### src/rtl/mini_src_cu_pkg.sv
// Shared definitions for the Mini-SRC control unit: opcodes, IR field positions,
// state encoding, instruction classes and the memory-latency range.
package mini_src_cu_pkg;

    localparam logic [4:0] OP_ADD  = 5'h00;
    localparam logic [4:0] OP_SUB  = 5'h01;
    localparam logic [4:0] OP_AND  = 5'h02;
    localparam logic [4:0] OP_OR   = 5'h03;
    localparam logic [4:0] OP_SHR  = 5'h04;
    localparam logic [4:0] OP_SHRA = 5'h05;
    localparam logic [4:0] OP_SHL  = 5'h06;
    localparam logic [4:0] OP_ROR  = 5'h07;
    localparam logic [4:0] OP_ROL  = 5'h08;
    localparam logic [4:0] OP_ADDI = 5'h09;
    localparam logic [4:0] OP_ANDI = 5'h0A;
    localparam logic [4:0] OP_ORI  = 5'h0B;
    localparam logic [4:0] OP_MUL  = 5'h0C;
    localparam logic [4:0] OP_DIV  = 5'h0D;
    localparam logic [4:0] OP_NEG  = 5'h0E;
    localparam logic [4:0] OP_NOT  = 5'h0F;
    localparam logic [4:0] OP_NOP  = 5'h18;
    localparam logic [4:0] OP_HALT = 5'h1B;

    localparam int OP_MSB = 31;
    localparam int OP_LSB = 27;
    localparam int RA_MSB = 26;
    localparam int RA_LSB = 23;
    localparam int RB_MSB = 22;
    localparam int RB_LSB = 19;
    localparam int RC_MSB = 18;
    localparam int RC_LSB = 15;

    localparam int NUM_REGS  = 16;
    localparam int REG_SEL_W = 4;

    localparam int MEM_LATENCY_MIN = 1;
    localparam int MEM_LATENCY_MAX = 15;

    typedef enum logic [3:0] {
        ST_IDLE,
        ST_T0,
        ST_T1,
        ST_T2,
        ST_T3,
        ST_T4,
        ST_T5,
        ST_T6,
        ST_HALT
    } cu_state_t;

    typedef enum logic [2:0] {
        CLS_RTYPE,
        CLS_IMM,
        CLS_MULDIV,
        CLS_UNARY,
        CLS_NOP,
        CLS_HALT,
        CLS_ILLEGAL
    } instr_class_t;

    function automatic instr_class_t classify(input logic [4:0] op);
        instr_class_t cls;
        case (op)
            OP_ADD, OP_SUB, OP_AND, OP_OR, OP_SHR,
            OP_SHRA, OP_SHL, OP_ROR, OP_ROL: cls = CLS_RTYPE;
            OP_ADDI, OP_ANDI, OP_ORI:        cls = CLS_IMM;
            OP_MUL, OP_DIV:                  cls = CLS_MULDIV;
            OP_NEG, OP_NOT:                  cls = CLS_UNARY;
            OP_NOP:                          cls = CLS_NOP;
            OP_HALT:                         cls = CLS_HALT;
            default:                         cls = CLS_ILLEGAL;
        endcase
        return cls;
    endfunction

endpackage

### src/rtl/reg_select_decoder.sv
// 4-to-16 register select decoder: picks Ra/Rb/Rc via Gra/Grb/Grc and drives
// one-hot R0-R15 load enables (Rin) or bus-source selects (Rout).
module reg_select_decoder
    import mini_src_cu_pkg::*;
(
    input  logic [REG_SEL_W-1:0] Ra,
    input  logic [REG_SEL_W-1:0] Rb,
    input  logic [REG_SEL_W-1:0] Rc,
    input  logic                 Gra,
    input  logic                 Grb,
    input  logic                 Grc,
    input  logic                 Rin,
    input  logic                 Rout,
    output logic [NUM_REGS-1:0]  R0_15_in,
    output logic [NUM_REGS-1:0]  R0_15_out
);

    logic [REG_SEL_W-1:0] sel;
    logic [NUM_REGS-1:0]  onehot;
    logic                 any_sel;

    always_comb begin
        sel = '0;
        if (Gra) begin
            sel = Ra;
        end else if (Grb) begin
            sel = Rb;
        end else if (Grc) begin
            sel = Rc;
        end
        any_sel   = Gra | Grb | Grc;
        onehot    = {{(NUM_REGS-1){1'b0}}, 1'b1} << sel;
        R0_15_in  = (Rin  && any_sel) ? onehot : '0;
        R0_15_out = (Rout && any_sel) ? onehot : '0;
    end

endmodule

### src/rtl/mini_src_control_unit.sv
// Mini-SRC control sequencer: T-state fetch/execute FSM driving datapath strobes.
// Define CU_ILLEGAL_TRAP_EN to trap illegal opcodes into HALT with a sticky flag.
module mini_src_control_unit
    import mini_src_cu_pkg::*;
#(
    parameter int MEM_LATENCY = 1
)
(
    input  logic        clock,
    input  logic        clear,
    input  logic        run,
    input  logic [31:0] IR,
    output logic        PCout,
    output logic        Zhighout,
    output logic        Zlowout,
    output logic        LOout,
    output logic        HIout,
    output logic        MDRout,
    output logic        Cout,
    output logic [15:0] R0_15_out,
    output logic [15:0] R0_15_in,
    output logic        MARin,
    output logic        PCin,
    output logic        MDRin,
    output logic        IRin,
    output logic        Yin,
    output logic        HIin,
    output logic        LOin,
    output logic        Zhighin,
    output logic        Zlowin,
    output logic        IncPC,
    output logic        Read,
    output logic [4:0]  opcode,
    output logic        halted,
    output logic        illegal
);

    localparam int LAT = (MEM_LATENCY < MEM_LATENCY_MIN) ? MEM_LATENCY_MIN :
                         (MEM_LATENCY > MEM_LATENCY_MAX) ? MEM_LATENCY_MAX : MEM_LATENCY;
    localparam logic [3:0] LAST_WAIT = 4'(LAT - 1);

    cu_state_t    state;
    cu_state_t    state_next;
    cu_state_t    end_state;
    instr_class_t cls;
    logic [3:0]   wait_cnt;
    logic         first_wait;
    logic         last_wait;
    logic [4:0]   op;
    logic [3:0]   ra;
    logic [3:0]   rb;
    logic [3:0]   rc;
    logic         gra;
    logic         grb;
    logic         grc;
    logic         r_in;
    logic         r_out;
    logic         unused_ir_bits;

    assign op             = IR[OP_MSB:OP_LSB];
    assign ra             = IR[RA_MSB:RA_LSB];
    assign rb             = IR[RB_MSB:RB_LSB];
    assign rc             = IR[RC_MSB:RC_LSB];
    assign cls            = classify(op);
    assign first_wait     = (wait_cnt == 4'd0);
    assign last_wait      = (wait_cnt == LAST_WAIT);
    assign unused_ir_bits = ^IR[14:0];

    always_ff @(posedge clock or negedge clear) begin
        if (!clear) begin
            state <= ST_IDLE;
        end else begin
            state <= state_next;
        end
    end

    // Counts cycles spent in T1 while the memory read completes.
    always_ff @(posedge clock or negedge clear) begin
        if (!clear) begin
            wait_cnt <= 4'd0;
        end else if (state == ST_T1 && !last_wait) begin
            wait_cnt <= wait_cnt + 4'd1;
        end else begin
            wait_cnt <= 4'd0;
        end
    end

`ifdef CU_ILLEGAL_TRAP_EN
    logic illegal_q;

    always_ff @(posedge clock or negedge clear) begin
        if (!clear) begin
            illegal_q <= 1'b0;
        end else if (state == ST_T2 && cls == CLS_ILLEGAL) begin
            illegal_q <= 1'b1;
        end
    end

    assign illegal = illegal_q;
`else
    assign illegal = 1'b0;
`endif

    always_comb begin
        state_next = state;
        end_state  = run ? ST_T0 : ST_IDLE;
        PCout      = 1'b0;
        Zhighout   = 1'b0;
        Zlowout    = 1'b0;
        LOout      = 1'b0;
        HIout      = 1'b0;
        MDRout     = 1'b0;
        Cout       = 1'b0;
        MARin      = 1'b0;
        PCin       = 1'b0;
        MDRin      = 1'b0;
        IRin       = 1'b0;
        Yin        = 1'b0;
        HIin       = 1'b0;
        LOin       = 1'b0;
        Zhighin    = 1'b0;
        Zlowin     = 1'b0;
        IncPC      = 1'b0;
        Read       = 1'b0;
        opcode     = 5'd0;
        halted     = 1'b0;
        gra        = 1'b0;
        grb        = 1'b0;
        grc        = 1'b0;
        r_in       = 1'b0;
        r_out      = 1'b0;
        case (state)
            ST_IDLE: begin
                if (run) state_next = ST_T0;
            end
            ST_T0: begin
                PCout      = 1'b1;
                MARin      = 1'b1;
                IncPC      = 1'b1;
                Zhighin    = 1'b1;
                Zlowin     = 1'b1;
                state_next = ST_T1;
            end
            // PC update happens once; Read stays up until the last wait cycle.
            ST_T1: begin
                Read = 1'b1;
                if (first_wait) begin
                    Zlowout = 1'b1;
                    PCin    = 1'b1;
                end
                if (last_wait) begin
                    MDRin      = 1'b1;
                    state_next = ST_T2;
                end
            end
            ST_T2: begin
                MDRout = 1'b1;
                IRin   = 1'b1;
                case (cls)
                    CLS_NOP:     state_next = end_state;
                    CLS_HALT:    state_next = ST_HALT;
`ifdef CU_ILLEGAL_TRAP_EN
                    CLS_ILLEGAL: state_next = ST_HALT;
`else
                    CLS_ILLEGAL: state_next = end_state;
`endif
                    default:     state_next = ST_T3;
                endcase
            end
            ST_T3: begin
                r_out      = 1'b1;
                state_next = ST_T4;
                if (cls == CLS_MULDIV) begin
                    gra = 1'b1;
                    Yin = 1'b1;
                end else if (cls == CLS_UNARY) begin
                    grb     = 1'b1;
                    opcode  = op;
                    Zhighin = 1'b1;
                    Zlowin  = 1'b1;
                end else begin
                    grb = 1'b1;
                    Yin = 1'b1;
                end
            end
            ST_T4: begin
                if (cls == CLS_UNARY) begin
                    Zlowout    = 1'b1;
                    gra        = 1'b1;
                    r_in       = 1'b1;
                    state_next = end_state;
                end else begin
                    opcode     = op;
                    Zhighin    = 1'b1;
                    Zlowin     = 1'b1;
                    state_next = ST_T5;
                    if (cls == CLS_IMM) begin
                        Cout = 1'b1;
                    end else begin
                        r_out = 1'b1;
                        grb   = (cls == CLS_MULDIV);
                        grc   = (cls != CLS_MULDIV);
                    end
                end
            end
            ST_T5: begin
                Zlowout = 1'b1;
                if (cls == CLS_MULDIV) begin
                    LOin       = 1'b1;
                    state_next = ST_T6;
                end else begin
                    gra        = 1'b1;
                    r_in       = 1'b1;
                    state_next = end_state;
                end
            end
            ST_T6: begin
                Zhighout   = 1'b1;
                HIin       = 1'b1;
                state_next = end_state;
            end
            ST_HALT: begin
                halted = 1'b1;
            end
            default: begin
                state_next = ST_IDLE;
            end
        endcase
    end

    reg_select_decoder u_reg_select_decoder (
        .Ra        (ra),
        .Rb        (rb),
        .Rc        (rc),
        .Gra       (gra),
        .Grb       (grb),
        .Grc       (grc),
        .Rin       (r_in),
        .Rout      (r_out),
        .R0_15_in  (R0_15_in),
        .R0_15_out (R0_15_out)
    );

endmodule

### config.mk
export PLATFORM = ihp-sg13g2
export DESIGN_NAME = mini_src_control_unit
export DESIGN_NICKNAME = d
export VERILOG_FILES = /design/src/rtl/mini_src_cu_pkg.sv /design/src/rtl/reg_select_decoder.sv /design/src/rtl/mini_src_control_unit.sv
export SDC_FILE = /design/constraint.sdc
export NUM_CORES = 1
export LEC_CHECK = 0
export ABC_AREA = 1
export BUFFER_PORTS_ARGS = -buffer_cell sg13g2_buf_2
export CORE_MARGIN = 20
export CORE_UTILIZATION = 40
export CTS_CLUSTER_DIAMETER = 40
export CTS_CLUSTER_SIZE = 7
export DETAILED_ROUTE_END_ITERATION = 7
export PLACE_DENSITY_LB_ADDON = 0.08
export SLEW_MARGIN = 40
export SYNTH_ARGS = -nofsm -noshare
export SYNTH_HDL_FRONTEND = slang
export SYNTH_SLANG_ARGS = --single-unit
### constraint.sdc
create_clock -name clock -period 1.2 [get_ports clock]
set_input_delay 0.12 -clock clock [delete_from_list [all_inputs] [get_ports clock]]
set_output_delay 0.12 -clock clock [all_outputs]
set_load 0.01 [all_outputs]
### Word-level counts from Yosys, hierarchy flattened

Memory sizes are Yosys's and may differ from the RTL's.
Index checks and enable logic that the tools add are counted.

* multiplexer cells: 48
* equality and inequality tests: 17
* add/sub/neg operators: 1
* $lt $le $gt $ge: 0
* shifts and indexed selects: 1
* $mul: 0
* divide/modulo/power cells: 0
* reductions and logical operators: 8
* bitwise gates (word level): 3

Operator list (count)
* 4-bit case mux with 9 select lines: 1
* 16-bit 2-to-1 mux: 2
* 1-bit 2-to-1 mux: 26
* 4-bit 2-to-1 mux: 6
* 4-bit by 3-bit equality test with 1-bit output, second input constant: 4
* 1-bit by 4-bit << shifter with 16-bit output, first input constant: 1
* 5-bit 2-to-1 mux: 3
* 5-bit case mux with 2 select lines: 1
* 3-bit equality test, second input constant: 3
* 1-bit case mux with 3 select lines: 3
* 4-bit by 2-bit equality test with 1-bit output, second input constant: 2
* 4-bit logical NOT: 2
* 4-bit case mux with 2 select lines: 1
* 3-bit by 2-bit equality test with 1-bit output, second input constant: 2
* 3-bit 2-to-1 mux: 2
* 1-bit case mux with 2 select lines: 3
* 4-bit by 1-bit adder with 4-bit output, second input constant: 1
* 4-bit by 1-bit equality test with 1-bit output, second input constant: 1
* 4-bit equality test, second input constant: 1
* 2-bit inequality test, second input constant: 2
* 3-bit by 1-bit equality test with 1-bit output, second input constant: 1
* 1-bit logical AND: 3
* 3-bit by 2-bit inequality test with 1-bit output, second input constant: 1
* 3-bit AND reduction: 1
* other kinds (4): 5

* bits of input ports: 35
* output and inout port bits: 57
* memory bits (read-only): 96
* memories kept: 1
* logic and storage cells: 81
* RAM bits: 0
* bits in registers: 8
* latch bits: 0

Memory list
* (name not given): depth 32, bits a word 3, read ports 1, clocked after memory_dff 0, write ports 0, line mini_src_cu_pkg.sv:63 `case (op)`

### Depth between registers and ports, before layout

Gate-level depths: netlist (run 1).
An unclocked memory read counts as a cell.

* word-level depth: 10
* mapped depth: 13

### Cells and area by module

A second synthesis (run 1) with hierarchy kept.

* cells, all modules: 198
* area, all modules: 2003.1 um2

By module, submodules not included
* mini_src_control_unit: seq. area each 391.9 um2, area each 1255.6 um2, cells each 114, instances 1
* reg_select_decoder: seq. area each 0.0 um2, area each 747.5 um2, cells each 84, instances 1

### Worst setup path after synthesis (run 1)

Ideal clock, no wire load.

* kind: reg-to-output
* start: register state[3]
* end: output R0_15_in[11]
* setup slack: -0.120 ns
* cell stages (with the launch flop): 9
* path buffers: 0
* arrival: 1.200 ns
* cells stage by stage: dfrbpq_1 -> nand2b_2 -> nor3_1 -> nand3_1 -> nand3_1 -> nand2_1 -> nand2_2 -> nand3_1 -> nor3_1

* cells in the longest elaborated chain, start to end: 7
* elaborated cells between the ends (all ways): 15

RTL lines
* start: declaration: line mini_src_control_unit.sv:42 `cu_state_t state;`
* start signal: assignment: line mini_src_control_unit.sv:73 `state <= state_next;`
* 4-bit by 3-bit equality test with 1-bit output: line mini_src_control_unit.sv:132 `case (state)`
* 1-bit 2-to-1 mux: line mini_src_control_unit.sv:132
* 4-bit 2-to-1 mux: line reg_select_decoder.sv:28 `end else if (Grc) begin`
* 4-bit 2-to-1 mux: line reg_select_decoder.sv:26 `end else if (Grb) begin`
* 4-bit 2-to-1 mux: line reg_select_decoder.sv:24 `if (Gra) begin`
* 1-bit by 4-bit << shifter with 16-bit output: line reg_select_decoder.sv:32 `onehot = {{(NUM_REGS-1){1'b0}}, 1'b1} << sel;`
* 16-bit 2-to-1 mux (*): line reg_select_decoder.sv:33 `R0_15_in = (Rin && any_sel) ? onehot : '0;`
* end: declaration: line mini_src_control_unit.sv:21 `output logic [15:0] R0_15_in,`

Every way passes the cells marked *; elsewhere a longest branch is shown, timed or not.

### Worst setup path after layout (run 1)

* start: register state[3]
* end: output R0_15_out[3]

* cells in the longest elaborated chain, start to end: 7
* elaborated cells between the ends (all ways): 15

RTL lines
* 4-bit by 3-bit equality test with 1-bit output: line mini_src_control_unit.sv:132
* 1-bit 2-to-1 mux: line mini_src_control_unit.sv:132
* 4-bit 2-to-1 mux: line reg_select_decoder.sv:28
* 4-bit 2-to-1 mux: line reg_select_decoder.sv:26
* 4-bit 2-to-1 mux: line reg_select_decoder.sv:24
* 1-bit by 4-bit << shifter with 16-bit output: line reg_select_decoder.sv:32
* 16-bit 2-to-1 mux (*): line reg_select_decoder.sv:34 `R0_15_out = (Rout && any_sel) ? onehot : '0;`
* end: declaration: line mini_src_control_unit.sv:20 `output logic [15:0] R0_15_out,`

Marked as above.

==> results of run 1 <==
-- where the power goes --
part / total (mW) / switching [mW] / internal [mW]
logic: 1.10 / 0.629 / 0.475
clock network: 0.163 / 0.0625 / 0.101
registers: 0.448 / 0.0227 / 0.425
total: 1.72 / 0.714 / 1.00
-- cell usage after synthesis (3+ instances only) --
cell type,count,area (µm²)
sg13g2_nor2b_1,11,99.79
sg13g2_dfrbpq_1,8,391.9
sg13g2_nor2_1,20,145.2
sg13g2_inv_1,21,114.3
sg13g2_nor2b_2,5,63.50
sg13g2_nand3_1,17,154.2
sg13g2_nor4_1,3,32.66
sg13g2_nand2_1,22,159.7
sg13g2_a21oi_1,7,63.50
sg13g2_nor2_2,4,43.55
sg13g2_buf_1,11,79.83
sg13g2_nor3_1,34,308.4
sg13g2_inv_2,3,21.77
sg13g2_nand2_2,12,130.6
-- stage by stage --
step                      cell area, µm²  power [mW]
after global routing                3669       1.833
after floorplan                     2081      0.9689
after CTS                           3533       1.661
after global placement              3110       1.381
final                               3669       1.715
after detailed placement            3110       1.388
-- logic make-up (layout without fill, tap and decap cells) --
kind of cell    Yosys count  in the layout  synth area share (%)
compound gates           11             11                 5.471
xor+xnor                  1              1                0.7175
buf+inv                  38            187                 12.38
flops                     8              8                 19.37
other cells               1              3                0.3587
simple gates            137            137                 61.70
-- final cells by class --
class	instances	area, µm²
Multi-Input combinational cell	149	1653
Sequential cell	8	393.7
Clock buffer	4	50.80
Fill cell	242	1132
Tie cell	3	21.77
Timing Repair Buffer	158	1399
Inverter	25	150.6
-- per-layer routing --
layer / vias to the layer above / GRT usage (%) / wire length [µm]
Metal5: - / 0 / 0
Metal4: 0 / 0 / 156
Metal2: 763 / 21.54 / 4127
Metal1: 934 / - / -
Metal3: 34 / 11.24 / 2822
-- worst paths after layout --
check                                  from      endpoint  slack [ps]
worst max-delay path               state[3]  R0_15_out[3]        -460
worst min-delay path                  clear   wait_cnt[1]         200
worst max register to register     state[3]      state[0]          30
worst min register to register  wait_cnt[0]   wait_cnt[0]         280
max in group asynchronous             clear      state[2]         970
min in group clock                      run      state[0]         220
-- worst max-delay path, cell delays in order (launching register included) --
cell	delay (ps)
sg13g2_dfrbpq_2	180
sg13g2_nand2b_2	110
sg13g2_nor3_2	160
sg13g2_buf_1	120
sg13g2_nand3_1	110
sg13g2_buf_2	120
sg13g2_nand2_2	40
sg13g2_nor2b_2	50
sg13g2_buf_2	80
sg13g2_nor2b_2	60
sg13g2_nor2_2	60
sg13g2_nand3_1	50
sg13g2_buf_4	110
sg13g2_nor3_2	40
sg13g2_buf_2	90
-- flip-flops by register name, summed over array words and instances, names as in the netlist --
signal,count
wait_cnt,4
state,4
-- what timing repair did --
action                                  in CTS  in global routing
setup buffers                               26                 13
pin swaps                                   24                 14
gates resized for setup                     32                 19
endpoints found under the setup margin      41                 48
==> impl_metrics.prom, run 1 <==
# TYPE chip_impl_metric gauge
chip_impl_info{name="run_status",value="complete, but fails checks"} 1
chip_impl_info{name="violations",value="setup timing"} 1
chip_impl_metric{name="clock_tree.buffer_depth",unit=""} 2
chip_impl_metric{name="post_synth.cell_area_avg",unit="µm²"} 10.32
chip_impl_metric{name="grt_pass1_vias",unit=""} 1752
chip_impl_metric{name="syn_inst",unit=""} 196
chip_impl_metric{name="yosys_reg_bits",unit=""} 8
chip_impl_metric{name="tightest_slew",unit="ps"} 308.2
chip_impl_metric{name="cp_max_fo",unit=""} 5
chip_impl_info{name="layout_commonest_cell",value="sg13g2_buf_2"} 1
chip_impl_metric{name="slew-limit-headroom",unit="%"} 87.71
chip_impl_metric{name="achievable_frequency",unit="MHz"} 603.4
chip_impl_metric{name="post-dp-hpwl",unit="mm"} 5.437
chip_impl_metric{name="grtUsageTotal",unit="%"} 7.850
chip_impl_metric{name="antenna_cells",unit=""} 0
chip_impl_metric{name="gr-total-overflow",unit=""} 0
chip_impl_metric{name="timing.reg2reg.worst_path_depth",unit=""} 9
chip_impl_metric{name="taps",unit=""} 0
chip_impl_metric{name="placementRows",unit=""} 18
chip_impl_metric{name="power_per_cell_area",unit="mW/mm²"} 467.5
chip_impl_metric{name="effective_utilization_at_floorplan",unit="%"} 42.14
chip_impl_metric{name="gp_congestion",unit=""} 0.5610
chip_impl_metric{name="syn2layout_area_growth",unit="%"} 81.35
chip_impl_metric{name="cts_sinks",unit=""} 8
chip_impl_metric{name="detail_route.wirelength",unit="mm"} 7.107
chip_impl_metric{name="min_period",unit="ps"} 1657
chip_impl_metric{name="timing.final.ws_setup",unit="ps"} -457.4
chip_impl_metric{name="antenna_left",unit=""} 0
chip_impl_metric{name="placedCellCount",unit=""} 315
chip_impl_info{name="timing.critical_path.to_type",value="output pin"} 1
chip_impl_metric{name="utilization",unit="%"} 76.42
chip_impl_metric{name="grt_start_max_net_pins",unit=""} 9
chip_impl_metric{name="insertion_delay",unit="ps"} 170
chip_impl_metric{name="setup-tns-final",unit="ps"} -14660
chip_impl_info{name="setup.worst_path.start_class",value="register"} 1
chip_impl_metric{name="yosys_synthesis_warning_count",unit=""} 1
chip_impl_metric{name="ios",unit=""} 92
chip_impl_metric{name="clk_pin_slew",unit="ps"} 40
chip_impl_metric{name="dpl_worst_slack",unit="ps"} -339.0
chip_impl_metric{name="finalCritPeriodShare",unit="%"} 138.1
chip_impl_metric{name="max-vdd-ir-drop",unit="mV"} 5.014
chip_impl_metric{name="drtPass1Iterations",unit=""} 4
chip_impl_metric{name="tritoncts.num_buffers",unit=""} 3
chip_impl_metric{name="drv_fanout",unit=""} 0
chip_impl_metric{name="design.final.nets",unit=""} 383
chip_impl_metric{name="avgRoutedWirePerCell",unit="µm"} 20.48
chip_impl_metric{name="timing.final.hold_violations",unit=""} 0
chip_impl_metric{name="critical_path_arrival",unit="ps"} 1540
chip_impl_metric{name="final-instance-count-excl-fill",unit=""} 347
chip_impl_info{name="dominantRegCellSynth",value="sg13g2_dfrbpq_1"} 1
chip_impl_metric{name="synth.yosys.seq_area_share",unit="%"} 19.37
chip_impl_metric{name="postCtsHoldBufs",unit=""} 0
chip_impl_metric{name="fin_hold_ws",unit="ps"} 203.6
chip_impl_metric{name="timing.final.setup_violations",unit=""} 39
chip_impl_metric{name="layout-drive-gt1-share",unit="%"} 51.30
chip_impl_metric{name="leakage_power_figure",unit="nW"} 97.31
chip_impl_metric{name="h-tree-depth",unit=""} 1
chip_impl_metric{name="vias_per_cell",unit=""} 4.988
chip_impl_metric{name="grt_pass1_wl",unit="mm"} 11.06
chip_impl_metric{name="via_count",unit=""} 1731
chip_impl_metric{name="port_buffers",unit=""} 73
chip_impl_info{name="tritoncts",value="built"} 1
chip_impl_metric{name="route.detailed.drc",unit=""} 0
chip_impl_info{name="worst_hold_path_type",value="in -> async"} 1
chip_impl_metric{name="chipWidth",unit="µm"} 111.1
chip_impl_metric{name="finalMaxSlewViolations",unit=""} 0
chip_impl_metric{name="drt-initial-drc-count",unit=""} 92
chip_impl_info{name="most-common-layout-cells",value="sg13g2_buf_2 (85), sg13g2_buf_1 (63), sg13g2_nor3_2 (31)"} 1
chip_impl_metric{name="post_synth_instance_area",unit="mm²"} 0.002023
chip_impl_metric{name="fin_worst_skew",unit="ps"} 4.344
chip_impl_metric{name="floorplan.die_area",unit="mm²"} 0.01235
chip_impl_metric{name="die_height",unit="µm"} 111.1
chip_impl_metric{name="drv.max_cap_violation_count",unit=""} 0
chip_impl_metric{name="worstPathRequired",unit="ps"} 1080
chip_impl_info{name="timing.setup.critical_path_class",value="reg -> out"} 1
chip_impl_info{name="cts-root-buf",value="sg13g2_buf_4"} 1
chip_impl_info{name="grt_setup_unrepaired",value="yes"} 1
chip_impl_metric{name="initial_antenna_violation_count",unit=""} 0
chip_impl_metric{name="post_synth_num_cell_types",unit=""} 27
chip_impl_metric{name="core_region_area",unit="mm²"} 0.004801
Power figures use the tool's default switching activity.
==> inputs of run 2 (changes only) <==
--- a/config.mk
+++ b/config.mk
@@ -13,7 +13,9 @@
 export CTS_CLUSTER_SIZE = 7
 export DETAILED_ROUTE_END_ITERATION = 7
 export PLACE_DENSITY_LB_ADDON = 0.08
+export SETUP_SLACK_MARGIN = 0.1
 export SLEW_MARGIN = 40
 export SYNTH_ARGS = -nofsm -noshare
 export SYNTH_HDL_FRONTEND = slang
+export SYNTH_HIERARCHICAL = 1
 export SYNTH_SLANG_ARGS = --single-unit
==> run 2 against run 1 <==
Critical endpoint is now state[0]. Clock-buffer cell count unchanged. Design area increased by 3.7%. Largest power group unchanged. Flip-flop and latch count unchanged. Largest cell class unchanged. The flow still finishes with violations (setup timing).
==> impl_metrics.prom, run 2 <==
# TYPE chip_impl_metric gauge
chip_impl_metric{name="via_count",unit=""} 1830
chip_impl_metric{name="gr-total-overflow",unit=""} 0
chip_impl_metric{name="placementRows",unit=""} 18
chip_impl_metric{name="initial_antenna_violation_count",unit=""} 0
chip_impl_metric{name="drv_fanout",unit=""} 0
chip_impl_metric{name="cp_max_fo",unit=""} 3
chip_impl_metric{name="min_period",unit="ps"} 1909
chip_impl_metric{name="grt_pass1_vias",unit=""} 1713
chip_impl_info{name="critPathTopFamily",value="buffers and inverters"} 1
chip_impl_metric{name="tightest_slew",unit="ps"} 181.2
chip_impl_info{name="layout_commonest_cell",value="sg13g2_buf_2"} 1
chip_impl_metric{name="postCtsHoldBufs",unit=""} 0
chip_impl_metric{name="syn_inst",unit=""} 198
chip_impl_metric{name="h-tree-depth",unit=""} 1
chip_impl_metric{name="p_clk_share",unit="%"} 6.9
chip_impl_info{name="run_status",value="complete, but fails checks"} 1
chip_impl_metric{name="ios",unit=""} 92
chip_impl_metric{name="slowest_delay",unit="ps"} 190
chip_impl_metric{name="tritoncts.num_buffers",unit=""} 3
chip_impl_metric{name="design.final.nets",unit=""} 404
chip_impl_info{name="yosys.cell_count.top_type",value="sg13g2_inv_1"} 1
chip_impl_metric{name="cts_sinks",unit=""} 8
chip_impl_info{name="tritoncts",value="built"} 1
chip_impl_info{name="timing.setup.critical_path_class",value="reg -> reg"} 1
chip_impl_metric{name="gp_congestion",unit=""} 0.5755
chip_impl_metric{name="worstPathRequired",unit="ps"} 1240
chip_impl_metric{name="grt_start_max_net_pins",unit=""} 9
chip_impl_metric{name="timing.final.setup_violations",unit=""} 37
chip_impl_metric{name="p_sw",unit="mW"} 0.9998
chip_impl_metric{name="seqCellArea",unit="µm²"} 395.5
chip_impl_info{name="largest_family_of_logic_cells_by_synthesized_area",value="simple AND/OR/NAND/NOR gates"} 1
chip_impl_metric{name="post_synth_num_cell_types",unit=""} 28
chip_impl_metric{name="sequentialPowerShare",unit="%"} 20.1
chip_impl_info{name="grt_setup_unrepaired",value="yes"} 1
chip_impl_metric{name="xor_and_xnor_fraction_of_the_mapped_netlist_area",unit="%"} 0.7247
chip_impl_metric{name="timing.final.ws_setup",unit="ps"} -709.1
chip_impl_metric{name="slew-limit-headroom",unit="%"} 92.77
chip_impl_metric{name="finalMaxSlewViolations",unit=""} 0
chip_impl_metric{name="layout-drive-gt1-share",unit="%"} 48.91
chip_impl_metric{name="post-synth-top-area-fraction",unit="%"} 19.57
chip_impl_metric{name="post_synth_instance_area",unit="mm²"} 0.002003
chip_impl_info{name="worst_hold_path_type",value="in -> async"} 1
chip_impl_metric{name="utilization",unit="%"} 79.21
chip_impl_metric{name="power.internal",unit="mW"} 1.314
chip_impl_metric{name="effective_utilization_at_floorplan",unit="%"} 41.72
chip_impl_info{name="timing.critical_path.to_type",value="register"} 1
chip_impl_metric{name="critical_path_arrival",unit="ps"} 1950
chip_impl_metric{name="post_synth.cell_area_avg",unit="µm²"} 10.12
chip_impl_info{name="largest_registers",value="state: 4 flops, wait_cnt: 4 flops"} 1
chip_impl_metric{name="detail_route.wirelength",unit="mm"} 7.387
chip_impl_metric{name="post-dp-hpwl",unit="mm"} 5.286
chip_impl_metric{name="power_frac_comb",unit="%"} 72.9
chip_impl_info{name="violations",value="setup timing"} 1
chip_impl_metric{name="yosys_reg_bits",unit=""} 8
chip_impl_metric{name="port_buffers",unit=""} 73
chip_impl_metric{name="synth.area.mux_share",unit="%"} 0
chip_impl_metric{name="antenna_left",unit=""} 0
chip_impl_metric{name="fin_worst_skew",unit="ps"} 4.361
chip_impl_info{name="largest_area_contributor_in_the_synthesized_netlist",value="sg13g2_dfrbpq_1"} 1
chip_impl_metric{name="achievable_frequency",unit="MHz"} 523.8
chip_impl_metric{name="placedCellCount",unit=""} 324
chip_impl_metric{name="vias_per_cell",unit=""} 4.973
chip_impl_metric{name="avgRoutedWirePerCell",unit="µm"} 20.07
chip_impl_metric{name="insertion_delay",unit="ps"} 160
chip_impl_metric{name="grt_pass1_wl",unit="mm"} 10.14
chip_impl_metric{name="clk_pin_slew",unit="ps"} 40
chip_impl_metric{name="route.detailed.drc",unit=""} 0
chip_impl_metric{name="synth.yosys.seq_area_share",unit="%"} 19.57
chip_impl_metric{name="floorplan.die_area",unit="mm²"} 0.01227
chip_impl_metric{name="yosys_synthesis_warning_count",unit=""} 4
chip_impl_info{name="setup.worst_path.start_class",value="register"} 1
chip_impl_metric{name="swShare",unit="%"} 43.21
chip_impl_metric{name="compound_cell_area_share_of_the_yosys_netlist",unit="%"} 9.237
chip_impl_metric{name="chipWidth",unit="µm"} 110.8
chip_impl_metric{name="drtPass1Iterations",unit=""} 4
chip_impl_metric{name="synth-simple-area-share",unit="%"} 55.62
chip_impl_metric{name="leakage_power_figure",unit="nW"} 91.31
chip_impl_info{name="dominantRegCellSynth",value="sg13g2_dfrbpq_1"} 1
chip_impl_metric{name="die_height",unit="µm"} 110.8
chip_impl_metric{name="drt-initial-drc-count",unit=""} 130
chip_impl_metric{name="taps",unit=""} 0
chip_impl_metric{name="number_of_fillers_in_the_final_layout",unit=""} 229
chip_impl_metric{name="antenna_cells",unit=""} 0
chip_impl_metric{name="worst-path-buf-inv",unit=""} 17
chip_impl_metric{name="syn2layout_area_growth",unit="%"} 89.85
chip_impl_metric{name="power_per_cell_area",unit="mW/mm²"} 608.4
chip_impl_metric{name="multi_input_gate_area_in_the_final_layout",unit="mm²"} 0.001575
chip_impl_metric{name="timing.final.hold_violations",unit=""} 0
chip_impl_info{name="yosys-top-cells-area",value="sg13g2_dfrbpq_1 (20%), sg13g2_nand3_1 (10%), sg13g2_nor3_1 (9.5%), sg13g2_nor2_1 (8.7%), sg13g2_nand2_1 (8.3%)"} 1
chip_impl_metric{name="finalCritPeriodShare",unit="%"} 159.1
chip_impl_info{name="cts-root-buf",value="sg13g2_buf_4"} 1
chip_impl_metric{name="max-vdd-ir-drop",unit="mV"} 8.818
chip_impl_metric{name="clock_tree.buffer_depth",unit=""} 2
chip_impl_info{name="synth_common_cells",value="sg13g2_inv_1 (26), sg13g2_nor2_1 (24), sg13g2_nand2_1 (23), sg13g2_nand3_1 (23), sg13g2_nor3_1 (21)"} 1
chip_impl_info{name="most-common-layout-cells",value="sg13g2_buf_2 (93), sg13g2_buf_1 (72), sg13g2_nand3_1 (23)"} 1
chip_impl_metric{name="drv.max_cap_violation_count",unit=""} 0
chip_impl_metric{name="grtUsageTotal",unit="%"} 7.303
chip_impl_info{name="slowest_cell_on_crit_path",value="sg13g2_dfrbpq_2"} 1
chip_impl_metric{name="core_region_area",unit="mm²"} 0.004801
chip_impl_info{name="cpMostUsedCell",value="sg13g2_buf_1"} 1
chip_impl_metric{name="final-instance-count-excl-fill",unit=""} 368
chip_impl_info{name="crit_path_cell_trace",value="inv_4 -> nand2_2 -> nor3_2 -> nand3_1 -> buf_1 -> buf_2 -> buf_1 -> buf_2 -> buf_1 -> buf_1 -> buf_1 -> buf_1 -> buf_2 -> buf_2 -> buf_1 -> buf_1 -> buf_1 -> buf_1 -> buf_1 -> buf_2 -> a21oi_2 -> nor2_2 -> nor2b_1"} 1
run 2: cell types whose count changed after synthesis, moves of 3 or more:
cell,before,now
sg13g2_nor3_1,34,21
sg13g2_nand2_2,12,5
sg13g2_nor2b_1,11,18
sg13g2_nand3_1,17,23
sg13g2_a21oi_1,7,12
sg13g2_inv_1,21,26
sg13g2_nor2_1,20,24
sg13g2_nor2b_2,5,2
run 2: final timing paths:
path,startpoint,endpoint,slack [ps],cells past startpoint
worst max-delay path,state[3],state[0],-710,23
worst max register to register,state[3],state[0],-710,23
worst min-delay path,clear,wait_cnt[0],200,1
worst min register to register,wait_cnt[0],wait_cnt[0],280,1
max in group asynchronous,clear,state[2],970,1
min in group clock,run,state[0],240,5
run 2: final cells by class:
cell class,count,share of cell area (%)
Clock buffer,4,1.336
Inverter,31,5.391
Tie cell,3,0.5725
Sequential cell,8,10.40
Timing Repair Buffer,175,40.89
Multi-Input combinational cell,147,41.41
run 2: cell families after synthesis:
kind of cell / count (synthesis)
AO/OA/AOI/OAI: 19
XOR/XNOR: 1
buffers and inverters: 42
flip-flops: 8
other: 1
AND/OR/NAND/NOR: 127
run 2: metrics by stage:
stage | power [mW] | hold WS (ps) | TNS [ps] | setup WS [ps] | instance area (µm²)
4_1_cts | 2.044 | 202.8 | -17860 | -564.9 | 3573
5_1_grt | 2.473 | 210.6 | -24340 | -813.8 | 3803
3_5_place_dp | 1.750 | 265.3 | -15390 | -537.3 | 3204
6_report | 2.314 | 204.3 | -19250 | -709.1 | 3803
2_1_floorplan | 1.197 | 217.0 | -11130 | -392.4 | 2121
3_3_place_gp | 1.736 | 261.3 | -14610 | -493.1 | 3204
run 2: what timing repair did:
| item | in CTS | in global routing |
|---|---|---|
| setup buffers | 26 | 14 |
| hold endpoints to repair | 0 | 0 |
| resized for setup | 25 | 32 |
| setup endpoints to repair | 44 | 53 |
| pin swaps | 19 | 15 |
run 2: layer usage:
layer	GRT usage [%]	vias to the layer above	wire length, µm
Metal5	0	-	0
Metal1	-	977	-
Metal4	0.07905	0	354
Metal3	11.82	56	3249
Metal2	18.14	797	3783
run 2: worst reg2reg max path, stage by stage (launching register included):
cell	delay, ps
sg13g2_dfrbpq_2	190
sg13g2_inv_4	30
sg13g2_nand2_2	60
sg13g2_nor3_2	90
sg13g2_nand3_1	130
sg13g2_buf_1	110
sg13g2_buf_2	80
sg13g2_buf_1	70
sg13g2_buf_2	80
sg13g2_buf_1	70
sg13g2_buf_1	60
sg13g2_buf_1	60
sg13g2_buf_1	70
sg13g2_buf_2	70
sg13g2_buf_2	70
sg13g2_buf_1	60
sg13g2_buf_1	60
sg13g2_buf_1	60
sg13g2_buf_1	60
sg13g2_buf_1	70
sg13g2_buf_2	80
sg13g2_a21oi_2	70
sg13g2_nor2_2	50
sg13g2_nor2b_1	50
run 2: power by group through the flow:
stage | clock (mW) | combinational, mW | sequential [mW]
finish | 0.160 | 1.69 | 0.466
detailed placement | 0 | 1.29 | 0.463
global placement | 0 | 1.27 | 0.462
floorplan | 0 | 0.731 | 0.467
global route | 0.174 | 1.83 | 0.469
CTS | 0.162 | 1.42 | 0.459
==> inputs of run 3 (changes only) <==
--- a/config.mk
+++ b/config.mk
@@ -7,8 +7,10 @@
 export LEC_CHECK = 0
 export ABC_AREA = 1
 export BUFFER_PORTS_ARGS = -buffer_cell sg13g2_buf_2
+export CELL_PAD_IN_SITES_DETAIL_PLACEMENT = 1
+export CELL_PAD_IN_SITES_GLOBAL_PLACEMENT = 2
 export CORE_MARGIN = 20
-export CORE_UTILIZATION = 40
+export CORE_UTILIZATION = 19
 export CTS_CLUSTER_DIAMETER = 40
 export CTS_CLUSTER_SIZE = 7
 export DETAILED_ROUTE_END_ITERATION = 7
==> run 3 against run 2 <==
The flow still finishes with violations (setup timing). Clock-buffer cell count is the same. Wire length grew 14%. Critical path depth shrank 5. Flip-flop and latch count is the same. Via count grew 2.4%. First-iteration DRC count shrank 33%. Worst setup slack gained 31 ps. Total power grew 7.4%. Register-to-register slack gained 610 ps. Non-clock buffer count grew 19. Largest cell class is now buffers.
==> impl_metrics.prom, run 3 (synthesis results as in run 2) <==
# TYPE chip_impl_metric gauge
chip_impl_info{name="slowest_cell_on_crit_path",value="sg13g2_dfrbpq_2"} 1
chip_impl_metric{name="tritoncts.num_buffers",unit=""} 3
chip_impl_metric{name="slowest_delay",unit="ps"} 200
chip_impl_metric{name="dpl-instance-area",unit="mm²"} 0.003215
chip_impl_metric{name="p_clk_share",unit="%"} 6.5
chip_impl_info{name="global_route.peak_usage_layer",value="Metal2"} 1
chip_impl_metric{name="initial_antenna_violation_count",unit=""} 0
chip_impl_metric{name="power_frac_comb",unit="%"} 74.7
chip_impl_metric{name="swShare",unit="%"} 42.58
chip_impl_info{name="crit_path_cell_trace",value="inv_4 -> nand2_2 -> buf_1 -> buf_2 -> nor3_2 -> buf_1 -> nand2_1 -> o21ai_1 -> buf_8 -> inv_8 -> buf_1 -> nand3_1 -> nand2_1 -> nand2_2 -> nand3_1 -> buf_4 -> nor3_2 -> buf_2"} 1
chip_impl_metric{name="grt.metal4_usage",unit="%"} 0
chip_impl_metric{name="grt_pass1_wl",unit="mm"} 12.14
chip_impl_metric{name="achievable_frequency",unit="MHz"} 532.5
chip_impl_metric{name="min_period",unit="ps"} 1878
chip_impl_metric{name="chipWidth",unit="µm"} 142.7
chip_impl_metric{name="tightest_slew",unit="ps"} 239.5
chip_impl_metric{name="drv_fanout",unit=""} 0
chip_impl_metric{name="slew-limit-headroom",unit="%"} 90.45
chip_impl_info{name="worst_r2r_endpoint",value="state[0]"} 1
chip_impl_metric{name="grt_start_max_net_pins",unit=""} 9
chip_impl_metric{name="fin_worst_skew",unit="ps"} 4.186
chip_impl_metric{name="p_sw",unit="mW"} 1.058
chip_impl_metric{name="sequentialPowerShare",unit="%"} 18.8
chip_impl_info{name="largest_registers",value="state: 4 flops, wait_cnt: 4 flops"} 1
chip_impl_metric{name="finalCritPeriodShare",unit="%"} 156.5
chip_impl_info{name="grt_setup_unrepaired",value="yes"} 1
chip_impl_metric{name="ios",unit=""} 92
chip_impl_metric{name="syn2layout_area_growth",unit="%"} 100.6
chip_impl_metric{name="insertion_delay",unit="ps"} 160
chip_impl_metric{name="avgRoutedWirePerCell",unit="µm"} 21.79
chip_impl_info{name="worst_hold_path_type",value="in -> async"} 1
chip_impl_metric{name="grtUsageTotal",unit="%"} 5.215
chip_impl_info{name="tritoncts",value="built"} 1
chip_impl_metric{name="power.internal",unit="mW"} 1.426
chip_impl_info{name="run_status",value="complete, but fails checks"} 1
chip_impl_metric{name="h-tree-depth",unit=""} 1
chip_impl_metric{name="timing.final.setup_violations",unit=""} 40
chip_impl_info{name="cpMostUsedCell",value="sg13g2_buf_1"} 1
chip_impl_metric{name="dpl_worst_slack",unit="ps"} -551.4
chip_impl_metric{name="effective_utilization_at_floorplan",unit="%"} 19.93
chip_impl_metric{name="groute.layer.metal2.usage",unit="%"} 13.49
chip_impl_metric{name="cp_max_fo",unit=""} 5
chip_impl_metric{name="timing.final.hold_violations",unit=""} 0
chip_impl_metric{name="number_of_fillers_in_the_final_layout",unit=""} 820
chip_impl_metric{name="timing.reg2reg.worst_path_depth",unit=""} 15
chip_impl_metric{name="vias_per_cell",unit=""} 4.842
chip_impl_metric{name="core_region_area",unit="mm²"} 0.01005
chip_impl_metric{name="cts_sinks",unit=""} 8
chip_impl_metric{name="placementRows",unit=""} 26
chip_impl_metric{name="layout-drive-gt1-share",unit="%"} 50.13
chip_impl_metric{name="multi_input_gate_area_in_the_final_layout",unit="mm²"} 0.001595
chip_impl_metric{name="drtPass1Iterations",unit=""} 4
chip_impl_metric{name="gp_congestion",unit=""} 0.4876
chip_impl_metric{name="finalMaxSlewViolations",unit=""} 0
chip_impl_metric{name="floorplan.die_area",unit="mm²"} 0.02036
chip_impl_metric{name="gr-total-overflow",unit=""} 0
chip_impl_info{name="layout_commonest_cell",value="sg13g2_buf_2"} 1
chip_impl_metric{name="port_buffers",unit=""} 73
chip_impl_metric{name="worstPathRequired",unit="ps"} 1080
chip_impl_info{name="crit-reg2reg-launch",value="state[3]"} 1
chip_impl_metric{name="antenna_left",unit=""} 0
chip_impl_metric{name="detail_route.wirelength",unit="mm"} 8.433
chip_impl_info{name="setup.worst_path.start_class",value="register"} 1
chip_impl_metric{name="postLayoutCellArea",unit="mm²"} 0.004019
chip_impl_metric{name="route.detailed.drc",unit=""} 0
chip_impl_metric{name="drt-initial-drc-count",unit=""} 87
chip_impl_info{name="violations",value="setup timing"} 1
chip_impl_metric{name="taps",unit=""} 0
chip_impl_metric{name="gr-usage-metal3",unit="%"} 8.021
chip_impl_metric{name="max-vdd-ir-drop",unit="mV"} 6.063
chip_impl_metric{name="timing.final.ws_setup",unit="ps"} -677.8
chip_impl_metric{name="antenna_cells",unit=""} 0
chip_impl_metric{name="design.final.nets",unit=""} 423
chip_impl_metric{name="die_height",unit="µm"} 142.7
chip_impl_metric{name="clk_pin_slew",unit="ps"} 40
chip_impl_metric{name="reg2reg_setup_slack",unit="ps"} -100
chip_impl_info{name="most-common-layout-cells",value="sg13g2_buf_2 (92), sg13g2_buf_1 (90), sg13g2_nand3_1 (23)"} 1
chip_impl_metric{name="drv.max_cap_violation_count",unit=""} 0
chip_impl_metric{name="clock_tree.buffer_depth",unit=""} 2
chip_impl_metric{name="leakage_power_figure",unit="nW"} 359.1
chip_impl_info{name="cts-root-buf",value="sg13g2_buf_4"} 1
chip_impl_metric{name="power_per_cell_area",unit="mW/mm²"} 618.2
chip_impl_metric{name="critical_path_arrival",unit="ps"} 1760
chip_impl_metric{name="grt_pass1_vias",unit=""} 1946
chip_impl_metric{name="post-dp-hpwl",unit="mm"} 6.434
chip_impl_metric{name="via_count",unit=""} 1874
chip_impl_metric{name="seqCellArea",unit="µm²"} 395.5
chip_impl_info{name="timing.setup.critical_path_class",value="reg -> out"} 1
chip_impl_info{name="timing.critical_path.to_type",value="output pin"} 1
run 3: cell count changes in the layout (fill, tap and decap cells not counted), sizes merged:
| cell | previous run | this run |
|---|---|---|
| buf | 179 | 198 |
run 3: per-layer routing:
layer	routed length, µm	share of wire, %
Metal2	4881	58
Metal3	3483	41
Metal4	69	0.82
Metal5	0	0
run 3: worst max path at each step:
stage               startpoint            to
detailed placement      IR[29]  R0_15_out[5]
global placement        IR[27]   R0_15_in[4]
floorplan               IR[30]  R0_15_in[13]
CTS                   state[3]  R0_15_out[5]
global route          state[3]   R0_15_in[1]
finish                state[3]   R0_15_in[1]
run 3: power groups by stage:
stage               logic (mW)  clock network (mW)  registers (mW)
floorplan                0.731                   0           0.467
global placement          1.36                   0           0.463
detailed placement        1.36                   0           0.465
CTS                       1.63               0.166           0.462
global route              2.03               0.183           0.471
finish                    1.85               0.162           0.468
run 3: critical path, delay by kind of cell (launching register included):
kind	cells	cell delay (ps)
AO/OA/AOI/OAI	1	70
buffers and inverters	9	720
flip-flops	1	200
AND/OR/NAND/NOR	8	600
run 3: layout make-up:
cell class | count | share of cell area [%]
inverters | 31 | 5.553
tie cells | 3 | 0.5418
multi-input cells | 147 | 39.68
clock buffers | 4 | 1.264
repair buffers | 194 | 43.12
flip-flops and latches | 8 | 9.842
run 3: what timing repair did:
item	4_1_cts	5_1_grt
pin swaps	25	28
setup buffers	38	21
gates resized for setup	36	42
endpoints found under the setup margin	46	53
hold buffers	0	0
run 3: metrics by stage:
stage / total power, mW / setup TNS (ps) / hold slack (ps) / instances / utilization, %
final: 2.484 / -21400 / 212.5 / 387 / 40.00
after global placement: 1.819 / -14910 / 263.7 / 324 / 32.00
after floorplan: 1.197 / -11130 / 217.0 / 200 / -
after detailed placement: 1.823 / -16290 / 269.7 / 324 / 32.00
after CTS: 2.254 / -19400 / 213.6 / 366 / 36.94
after global routing: 2.687 / -27380 / 214.9 / 387 / 40.00
